File: config.mk
export PLATFORM = asap7
export DESIGN_NAME = voq_scheduler
export DESIGN_NICKNAME = d
export VERILOG_FILES = /design/src/rtl/voq_scheduler_pkg.sv /design/src/rtl/voq_scheduler_rr_index_next.sv /design/src/rtl/voq_scheduler.sv
export SDC_FILE = /design/constraint.sdc
export NUM_CORES = 1
export LEC_CHECK = 0
export BUFFER_PORTS_ARGS = -buffer_cell BUFx4_ASAP7_75t_R
export CAP_MARGIN = 10
export CORE_MARGIN = 3
export CORE_UTILIZATION = 35
export CORNER = TC
export DETAILED_ROUTE_END_ITERATION = 8
export GPL_TIMING_DRIVEN = 0
export MAX_ROUTING_LAYER = M5
export PLACE_DENSITY = 0.66
export SYNTH_ARGS = -nofsm -noshare
export SYNTH_HDL_FRONTEND = slang
export SYNTH_SLANG_ARGS = --single-unit
File: constraint.sdc
# times in ps, capacitances in fF
create_clock -name clk -period 240 [get_ports clk]
set_input_delay 12 -clock clk [delete_from_list [all_inputs] [get_ports clk]]
set_output_delay 12 -clock clk [all_outputs]
set_load 2 [all_outputs]
File: src/rtl/voq_scheduler_pkg.sv
// Shared types and defaults for the egress VOQ scheduler.
package voq_scheduler_pkg;

  localparam int unsigned MEM_ADDR_W        = 12;
  localparam int unsigned VOQ_SCHED_BACKOFF = 8;

  typedef enum logic [1:0] {
    ST_ISSUE,
    ST_WAIT,
    ST_BACKOFF
  } sched_state_e;

endpackage

File: src/rtl/voq_scheduler_rr_index_next.sv
// Round-robin successor index; wraps by compare-and-clear so non-power-of-2 counts work.
module rr_index_next #(
  parameter  int unsigned N = 4,
  localparam int unsigned W = $clog2(N)
) (
  input  logic [W-1:0] i_idx,
  output logic [W-1:0] o_next
);

  always_comb begin
    o_next = '0;
    if (i_idx != W'(N - 1)) begin
      o_next = i_idx + 1'b1;
    end
  end

endmodule

File: src/rtl/voq_scheduler.sv
// Polls NUM_VOQ queues round-robin with one outstanding pop and forwards each
// returned pointer, tagged with its source, over a valid/ready output register.
module voq_scheduler
  import voq_scheduler_pkg::*;
#(
  parameter  int unsigned NUM_VOQ     = 4,
  parameter  int unsigned ADDR_W      = MEM_ADDR_W,
  parameter  int unsigned BACKOFF_CYC = VOQ_SCHED_BACKOFF,
  localparam int unsigned SRC_W       = $clog2(NUM_VOQ)
) (
  input  logic                             clk,
  input  logic                             rst_n,
  output logic [NUM_VOQ-1:0]               voq_read_req_o,
  input  logic [NUM_VOQ-1:0][ADDR_W-1:0]   voq_ptr_i,
  input  logic [NUM_VOQ-1:0]               voq_ptr_valid_i,
  output logic [ADDR_W-1:0]                out_ptr_o,
  output logic [SRC_W-1:0]                 out_src_o,
  output logic                             out_valid_o,
  input  logic                             out_ready_i,
  output logic                             idle_o
);

  localparam int unsigned BO_W = $clog2(BACKOFF_CYC) + 1;

  sched_state_e        r_state;
  logic [SRC_W-1:0]    r_rr;
  logic [SRC_W-1:0]    r_sel;
  logic [SRC_W-1:0]    r_miss;
  logic [BO_W-1:0]     r_bo;
  logic [ADDR_W-1:0]   r_out_ptr;
  logic [SRC_W-1:0]    r_out_src;
  logic                r_out_valid;

  logic                w_free;
  logic                w_issue;
  logic                w_hit;
  logic [SRC_W-1:0]    w_next;
  logic [NUM_VOQ-1:0]  w_req;

  rr_index_next #(.N(NUM_VOQ)) u_rr_next (
    .i_idx  (r_sel),
    .o_next (w_next)
  );

  assign w_free  = !r_out_valid || out_ready_i;
  assign w_issue = (r_state == ST_ISSUE) && w_free;
  assign w_hit   = voq_ptr_valid_i[r_sel];

  // The pop must go out in the issue cycle itself so the response lands in
  // ST_WAIT; gating with rst_n keeps the request low while reset is held.
  always_comb begin
    w_req = '0;
    if (w_issue && rst_n) begin
      w_req[r_rr] = 1'b1;
    end
  end

  always_ff @(posedge clk or negedge rst_n) begin
    if (!rst_n) begin
      r_state     <= ST_ISSUE;
      r_rr        <= '0;
      r_sel       <= '0;
      r_miss      <= '0;
      r_bo        <= '0;
      r_out_ptr   <= '0;
      r_out_src   <= '0;
      r_out_valid <= 1'b0;
    end else begin
      if (r_out_valid && out_ready_i) begin
        r_out_valid <= 1'b0;
      end
      case (r_state)
        ST_ISSUE: begin
          if (w_free) begin
            r_sel   <= r_rr;
            r_state <= ST_WAIT;
          end
        end
        ST_WAIT: begin
          r_rr <= w_next;
          if (w_hit) begin
            r_out_ptr   <= voq_ptr_i[r_sel];
            r_out_src   <= r_sel;
            r_out_valid <= 1'b1;
            r_miss      <= '0;
            r_state     <= ST_ISSUE;
          end else if (r_miss == SRC_W'(NUM_VOQ - 1)) begin
            r_bo    <= BO_W'(BACKOFF_CYC - 1);
            r_state <= ST_BACKOFF;
          end else begin
            r_miss  <= r_miss + 1'b1;
            r_state <= ST_ISSUE;
          end
        end
        ST_BACKOFF: begin
          if (r_bo == '0) begin
            r_miss  <= '0;
            r_state <= ST_ISSUE;
          end else begin
            r_bo <= r_bo - 1'b1;
          end
        end
        default: r_state <= ST_ISSUE;
      endcase
    end
  end

  assign voq_read_req_o = w_req;
  assign out_ptr_o      = r_out_ptr;
  assign out_src_o      = r_out_src;
  assign out_valid_o    = r_out_valid;
  assign idle_o         = (r_state == ST_BACKOFF);

endmodule

==> impl_results.md, run 1 <==
* CP arrival at slightly below 300 ps
* Vias in the first global route at about 2200
* Total Power at between 1000 and 1500 uW
* CP max-delay cell: DFFASRHQNx1
* Yosys reg bits at 27
* Yosys warns at 1
* Core ar. at 73.7 sq um
* Starting Density at 0.372
* PD cells at ~27000 nW/um^2
* GPL Wtd Cong at approximately 0.56
* Final Instance Area at 40.6 sq um
* Finished Layout Cells at 404
* Dpl cell area at 38.1 sq um
* Final hold violation count at 0
* CP Max Fanout at 7
* Failing checks: setup timing
* Final period util at 1.09
* Chip height at 14.9 microns
* Clock tree sinks at 27
* Sequential share of the synthesized area at 0.373
* Mapped Avg Cell Area at 0.127 sq um
* Nets at 398
* Worst min-delay path class: in2async
* Area delta synth->final at 47.8%
* Setup violators final at 25
* P_leak at about 0.032 uW
* Clock root cell: BUFx2
* Number of I/O port buffers at 74
* Grt total ovfl at 0
* VDD IR-drop max at 6.29 mV
* H-Tree Depth at 1
* FF+latch area at 10.2 sq um
* Initial drt markers at 70
* Post-Route Skew at just over 6 ps
* Multi-input logic area at 13.5 sq um
* Setup ws final at -21.5 ps
* Largest net degree at the start of global routing at 28
* Crit-path cells: INVx2, OA211x2, BUFx3, OR5x1, OAI21x1
* Post-Place Cells at 378
* Cell variety after synth at 28
* Slew @ Worst Pin at 122 ps
* Dpl hpwl at 668 microns
* Fmax at 3820 MHz
* Clock buffer count from CTS at 3
* Clock-pin slew on the worst setup and hold paths at 50 ps
* RSZ-0062 raised after global routing: true
* Cells after Synth at 216
* Vias per cell at 6.02
* Vias at ~2400
* CP required at approximately 270 ps
* CP Class: reg2reg
* Maximum buffer depth of the clock tree at 2
* Wirelength per Cell at 2.09 microns
* Filler cell count at 431
* Die ar. at 221 sq um
* Global-route wire length before repair at about 1.3 mm
* I/O pin count at 75
* Setup crit end kind: flop
* DRC viols at 0
* Row cnt at 31
* Slew Limit Fails at 0
* Final Critical Period at 262 ps
* Worst-Skew Late Latency at 53 ps
* Max-cap check violation count at 0
* Startpoint Class: flop
* Worst rel slew slack at 0.617
* Detail Route Antenna Nets at 0
* Setup slack at placement at -27.6 ps
* Total Routing Usage GR at 0.0579
* Fin Hold WS at approximately 10 ps
* Status: complete, but fails checks
* CTS tree: done
* Synthesized cell area at ~27 sq um
* Drt pass-1 iters at 3
* Die width at 14.9 microns
* Share of layout cells above drive strength 1 at 0.482
* Post-Route WL at 845 microns
* CP max stage delay at 89 ps
* Antenna diode count at 0
[path summary, 6_finish.rpt]
kind                                                from                        to  slack (ps)  cells after the start
worst max register to register      r_sel[1]$_DFFE_PN0P_  out_ptr_o[2]$_DFFE_PN0P_         -22                      5
min in group clk                             out_ready_i     out_valid_o$_DFF_PN0_          12                      5
worst min-delay path                               rst_n  out_ptr_o[8]$_DFFE_PN0P_          10                      3
worst min register to register  out_ptr_o[9]$_DFFE_PN0P_  out_ptr_o[9]$_DFFE_PN0P_          54                      1
worst max-delay path                r_sel[1]$_DFFE_PN0P_  out_ptr_o[2]$_DFFE_PN0P_         -22                      5
max in group asynchronous                          rst_n  out_ptr_o[2]$_DFFE_PN0P_         198                      3
[final cells by class]
cell class	instances	area share
buffer	12	0.0302
clock buffer	3	0.00539
sequential	27	0.252
timing repair buffer	99	0.246
tap	62	0.0446
inverter	51	0.0561
multi-input combinational	122	0.334
clock inverter	1	0.00216
tie	27	0.0291
[cell usage in the layout, fill, tap and decap left out, types with 4 or more instances in the layout]
cell type     n
BUFx4        69
INVx1        48
NAND2x1      30
OA211x2      29
DFFASRHQNx1  27
TIEHIx1      27
BUFx3        21
OAI21x1      13
OR5x1        12
BUFx2        11
BUFx6f        8
OA21x2        6
AND4x1        5
BUFx4f        5
AO21x1        4
[sequential cells by signal, indices dropped and copies added, names as in the netlist]
name	flops
out_valid_o	1
r_bo	4
r_miss	2
r_rr	2
out_src_o	2
r_state	2
r_sel	2
out_ptr_o	12
[what timing repair did]
item | in CTS | in global routing
gates resized for setup | 12 | 3
cloned | 1 | 0
hold buffers | 4 | 0
setup endpoints to repair | 19 | 27
pin swaps | 8 | 8
setup buffers | 13 | 8
endpoints found under the hold margin | 28 | 0
[critical path: cells and delay by family, from the launching register on]
kind | cells | cell delay, ps
and+or+nand+nor | 1 | 45
AOI/OAI and AO/OA | 2 | 61
DFF | 1 | 89
buffers and inverters | 2 | 44
[synth_stat cells]
library cell  number  area [sq um]
OR4x1              1         0.102
OA31x2             1         0.219
TIEHIx1            1        0.0437
AO21x1             4         0.350
NOR3x1             1         0.160
BUFx6f             4         0.583
AOI211x1           1         0.175
BUFx2              7         0.510
OR3x1              3         0.262
XOR2x2             1         0.160
NOR3x2             1         0.292
OAI22x1            1         0.146
OA22x2             3         0.437
AOI21x1            2         0.233
OA211x2           29          3.38
OR5x1             12          1.40
AND2x2             2         0.175
BUFx3              2         0.175
BUFx4f             2         0.233
INVx1             51          2.23
XNOR2x2            2         0.321
AND4x1             5         0.510
AND3x1             1        0.0875
OAI21x1           13          1.52
DFFASRHQNx1       27          10.2
NAND2x1           32          2.80
OA21x2             6         0.612
NOR2x1             1        0.0875
[logic make-up after synthesis]
kind of cell / after synthesis / share of synthesized area
flip-flops: 27 / 0.373
AND/OR/NAND/NOR: 59 / 0.214
other: 1 / 0.00159
XOR/XNOR: 3 / 0.0175
buffers and inverters: 66 / 0.136
AO/OA/AOI/OAI: 60 / 0.258
[routing by layer]
layer / vias to the layer above / wire length [microns] / track usage
M5: 0 / 93 / 0.0337
M2: 1261 / 309 / 0.0919
M4: 58 / 101 / 0.0227
M3: 159 / 340 / 0.0731
M7: - / 0 / -
M6: 0 / 0 / -
M1: 953 / - / -
[per-stage QoR]
stage,utilization,setup TNS (ps)
2_1_floorplan,-,-63.8
3_3_place_gp,0.517,-288
3_5_place_dp,0.517,-290
4_1_cts,0.541,-299
5_1_grt,0.551,-575
6_report,0.551,-354
[power breakdown]
group	internal, uW	switching [uW]
clock network	15.2	42.8
registers	231	62.3
logic	410	350
No activity file was read; power rests on OpenSTA's default activity.
==> inputs of run 2 (changes only) <==
PLACE_DENSITY = 0.62   (was 0.66)
clock period = 300 ps   (was 240 ps; I/O delays follow)
==> impl_results.md, run 2 (synthesis results as in run 1) <==
* Maximum buffer depth of the clock tree at 2
* Slew @ Worst Pin at ~130 ps
* Drt pass-1 iters at 4
* DRC viols at 0
* Antenna diode count at 0
* Final Critical Period at 286 ps
* Worst-Skew Late Latency at 56 ps
* Crit-path cells: OA211x2, BUFx2, AND4x1, BUFx4
* Sw frac at 0.422
* Die ar. at 221 sq um
* Commonest non-fill, non-tap cell in the layout: BUFx4
* Initial drt markers at 47
* Vias at approximately 2400
* Post-Route WL at around 840 microns
* Top delay family on crit path: flip-flops
* Reg power frac at 0.283
* Wirelength per Cell at 2.18 microns
* Multi-input logic area at between 10 and 15 sq um
* Grt total ovfl at 0
* Clock tree sinks at 27
* Worst min-delay path class: in2async
* Detail Route Antenna Nets at 0
* H-Tree Depth at 1
* Setup crit end kind: output pin
* PD cells at approximately 21000 nW/um^2
* Worst rel slew slack at 0.601
* I/O pin count at 75
* Area delta synth->final at 41.2%
* Net switching power at 349 uW
* Dpl hpwl at 687 microns
* Slew Limit Fails at 0
* CP bufs+invs at 2
* Vias in the first global route at 2170
* Final period util at 0.953
* Setup violators final at 0
* RSZ-0062 raised after global routing: false
* CP max stage delay at 83 ps
* Fmax at 3500 MHz
* Number of I/O port buffers at 74
* Share of layout cells above drive strength 1 at 0.442
* Max-cap check violation count at 0
* Largest net degree at the start of global routing at 28
* Total Power at 827 uW
* Clock-pin slew on the worst setup and hold paths at ~54 ps
* Global-route wire length before repair at 1.26 mm
* Finished Layout Cells at 388
* CP arrival at between 200 and 300 ps
* Nets at 382
* Clock share of power at 0.060
* Total Routing Usage GR at 0.0585
* Clock buffer count from CTS at 3
* CP Class: reg2out
* Core ar. at 73.7 sq um
* P_leak at approximately 0.029 uW
* Startpoint Class: flop
* Max reg flops at 12
* Chip height at 14.9 microns
* GPL Wtd Cong at 0.577
* Most frequent cells in the layout: BUFx4 (74), INVx1 (51), NAND2x1 (32)
* Post-Place Cells at 378
* CP required at 285 ps
* Final hold violation count at 0
* CP max-delay cell: DFFASRHQNx1
* Post-Route Skew at 7.49 ps
* Sum of negative setup slack at 0 ps
* Starting Density at 0.372
* CTS tree: done
* Row cnt at 31
* Filler cell count at 437
* FF+latch area at roughly 10 sq um
* Vias per cell at 6.13
* Logic pwr share at 0.656
* Clock root cell: BUFx2
* Pint at 478 uW
* Dpl cell area at 37.9 sq um
* Die width at 14.9 microns
* CP Max Fanout at 9
* VDD IR-drop max at a little under 5 mV
* Final Instance Area at between 30 and 40 sq um
* Status: finished, final reports clean
run 2: layout make-up:
cell class,instances,share of cell area
repair buffers,80,0.207
tie cells,27,0.0305
multi-input cells,122,0.347
inverters,51,0.0576
flip-flops and latches,27,0.264
clock buffers,3,0.00565
well taps,62,0.0467
clock inverters,1,0.00301
plain buffers,15,0.0388
run 2: metal layers:
| metal | vias to the layer above | global-route usage | wire length [microns] |
|---|---|---|---|
| M1 | 921 | - | - |
| M2 | 1244 | 0.0900 | 301 |
| M3 | 144 | 0.0770 | 348 |
| M4 | 69 | 0.0204 | 84 |
| M5 | 0 | 0.0358 | 110 |
| M6 | 0 | - | 0 |
| M7 | - | - | 0 |
run 2: final timing paths:
path	startpoint	to	slack [ps]	cells past startpoint
min	rst_n	out_ptr_o[9]$_DFFE_PN0P_	10	3
min reg2reg	out_ptr_o[4]$_DFFE_PN0P_	out_ptr_o[4]$_DFFE_PN0P_	54	1
max reg2reg	r_sel[1]$_DFFE_PN0P_	out_ptr_o[5]$_DFFE_PN0P_	15	6
max	r_state[1]$_DFFE_PN0P_	voq_read_req_o[2]	14	4
min in group clk	out_ready_i	out_valid_o$_DFF_PN0_	11	5
max in group asynchronous	rst_n	out_ptr_o[7]$_DFFE_PN0P_	252	3
run 2: power groups by stage:
stage	logic (uW)	clock network [uW]	registers, uW
after detailed placement	538	0	242
after global routing	574	54.9	239
after floorplan	407	0	235
final	543	49.7	234
after global placement	535	0	242
after CTS	550	51.8	235
run 2: worst reg2reg max path: stages, from the launching register on:
cell and delay, ps:
DFFASRHQNx1 86, INVx1 27, OA211x2 45, BUFx4f 25
BUFx6f 27, OR5x1 48, OAI21x1 10
run 2: metrics by stage:
step | utilization | worst slack [ps] | hold WS, ps
CTS | 0.526 | 11.3 | 10.0
global placement | 0.515 | 17.8 | 31.1
floorplan | - | 43.6 | -6.16
finish | 0.526 | 14.2 | 9.83
detailed placement | 0.515 | 17.4 | 31.6
global route | 0.526 | 2.53 | 10.1
run 2: what timing repair did:
action	CTS	global route
gates resized for setup	0	0
setup buffers	2	0
hold buffers	4	0
setup endpoints to repair	4	0
hold endpoints to repair	28	0
==> inputs of run 3 (changes only) <==
PLACE_DENSITY = not set   (was 0.62)
==> impl_results.md, run 3 (synthesis results as in run 1) <==
* Status: finished, final reports clean
* Detail Route Antenna Nets at 0
* RSZ-0062 raised after global routing: false
* Sw frac at 0.421
* Share of layout cells above drive strength 1 at 0.442
* Wire length on M3 at 332 microns
* PD cells at 21300 nW/um^2
* Global-route wire length before repair at 1.27 mm
* Post-Place Cells at ~380
* P_leak at around 0.029 uW
* I/O pin count at 75
* Clock share of power at 0.058
* CP Class: reg2out
* Top delay family on crit path: flip-flops
* CP bufs+invs at 2
* Clock buffer count from CTS at 3
* Setup crit end kind: output pin
* Dpl hpwl at 680 microns
* CP max stage delay at ~85 ps
* Max-cap check violation count at 0
* Final period util at 0.955
* Die width at 14.9 microns
* Maximum buffer depth of the clock tree at 2
* Wirelength per Cell at about 2.2 microns
* Final Critical Period at roughly 290 ps
* Drt pass-1 iters at 2
* Fmax at 3490 MHz
* Filler cell count at 448
* Total Power at about 830 uW
* M4 wire len at 85 microns
* Total Routing Usage GR at 0.0586
* Vias per cell at 6.08
* Net switching power at 348 uW
* Row cnt at 31
* GPL Wtd Cong at 0.573
* Crit-path cells: OA211x2, BUFx2, AND4x1, BUFx4
* Reg power frac at 0.285
* Worst rel slew slack at 0.597
* CP arrival at 272 ps
* CP Max Fanout at 9
* CP required at between 200 and 300 ps
* Slew Limit Fails at 0
* VDD IR-drop max at approximately 5 mV
* Post-Route WL at 835 microns
* Post-Route Skew at 6.32 ps
* Vias in the first global route at approximately 2200
* Clock tree sinks at 27
* Starting Density at 0.372
* Final Util at 0.526
* Max reg flops at 12
* Number of I/O port buffers at 74
* Core ar. at 73.7 sq um
* Commonest non-fill, non-tap cell in the layout: BUFx4
* Clock-pin slew on the worst setup and hold paths at 52 ps
* Vias at 2358
* H-Tree Depth at 1
* Clock root cell: BUFx2
* Die ar. at 221 sq um
* Startpoint Class: flop
* CP max-delay cell: DFFASRHQNx1
* Setup ws final at about 13 ps
* Slew @ Worst Pin at 129 ps
* Chip height at between 10 and 15 microns
* Final hold violation count at 0
* Finished Layout Cells at 388
* Pint at 479 uW
* CTS tree: done
* Logic pwr share at 0.657
* Worst min-delay path class: in2async
* Setup violators final at 0
* Post-cts repair resize count at 0
* Most frequent cells in the layout: BUFx4 (74), INVx1 (51), NAND2x1 (32)
* Antenna diode count at 0
* M2 wire length at around 320 microns
* Sum of negative setup slack at 0 ps
* Largest net degree at the start of global routing at 28
* Setup slack at placement at 16.7 ps
* Grt total ovfl at 0
* Nets at 382
* Initial drt markers at 35
* Area delta synth->final at 41.3%
* DRC viols at 0
* Worst-Skew Late Latency at 54 ps
==> run 3: changes by cell type in the layout (fill, tap and decap cells not counted) <==
cell,change
BUFx3,-1
BUFx6f,+1
INVx4,+1
INVx6,-1
==> run 3: area by class of cell <==
| class | count | area, sq um | share of cell area |
|---|---|---|---|
| tie | 27 | 1.18 | 0.0305 |
| clock buffer | 3 | 0.219 | 0.00564 |
| buffer | 15 | 1.50 | 0.0387 |
| inverter | 51 | 2.23 | 0.0575 |
| sequential | 27 | 10.2 | 0.264 |
| tap | 62 | 1.81 | 0.0466 |
| multi-input combinational | 122 | 13.4 | 0.346 |
| clock inverter | 1 | 0.0875 | 0.00226 |
| timing repair buffer | 80 | 8.08 | 0.208 |
==> run 3: what timing repair did <==
item / in CTS / in global routing
hold endpoints to repair: 28 / 0
pin swaps: 0 / 0
setup buffers: 1 / 1
endpoints found under the setup margin: 4 / 8
gates cloned: 0 / 0
hold buffers: 4 / 0
==> run 3: power by group through the flow <==
| stage | Sequential (uW) | Combinational [uW] | Clock [uW] |
|---|---|---|---|
| 5_1_grt | 241 | 576 | 52.3 |
| 4_1_cts | 237 | 547 | 49.5 |
| 2_1_floorplan | 235 | 407 | 0 |
| 6_report | 236 | 543 | 47.9 |
| 3_5_place_dp | 243 | 537 | 0 |
| 3_3_place_gp | 243 | 534 | 0 |
==> run 3: metrics by stage <==
step | hold slack, ps | cell area [sq um]
floorplan | -6.16 | 28.6
global placement | 30.5 | 37.9
detailed placement | 31.5 | 37.9
CTS | 12.5 | 38.7
global route | 11.2 | 38.8
finish | 12.3 | 38.8
==> run 3: metal layers <==
| layer | up-vias | share of wire | GRT usage |
|---|---|---|---|
| M7 | - | 0 | - |
| M6 | 0 | 0 | - |
| M5 | 0 | 0.12 | 0.0341 |
| M4 | 64 | 0.10 | 0.0194 |
| M3 | 141 | 0.40 | 0.0737 |
| M2 | 1232 | 0.38 | 0.0966 |
| M1 | 921 | - | - |
==> run 3: worst paths after layout <==
check / start / end / slack [ps] / cells after the start
setup / recovery: r_state[1]$_DFFE_PN0P_ / voq_read_req_o[2] / 13 / 4
hold reg to reg: out_ptr_o[10]$_DFFE_PN0P_ / out_ptr_o[10]$_DFFE_PN0P_ / 54 / 1
setup reg to reg: r_sel[1]$_DFFE_PN0P_ / out_ptr_o[7]$_DFFE_PN0P_ / 17 / 6
hold / removal: rst_n / out_ptr_o[11]$_DFFE_PN0P_ / 12 / 3
min in group clk: out_ready_i / out_valid_o$_DFF_PN0_ / 14 / 5
max in group asynchronous: rst_n / out_ptr_o[7]$_DFFE_PN0P_ / 251 / 3
==> run 3: tightest hold or removal path: stages <==
cell and delay (ps):
BUFx2 13, BUFx4 24, BUFx2 58
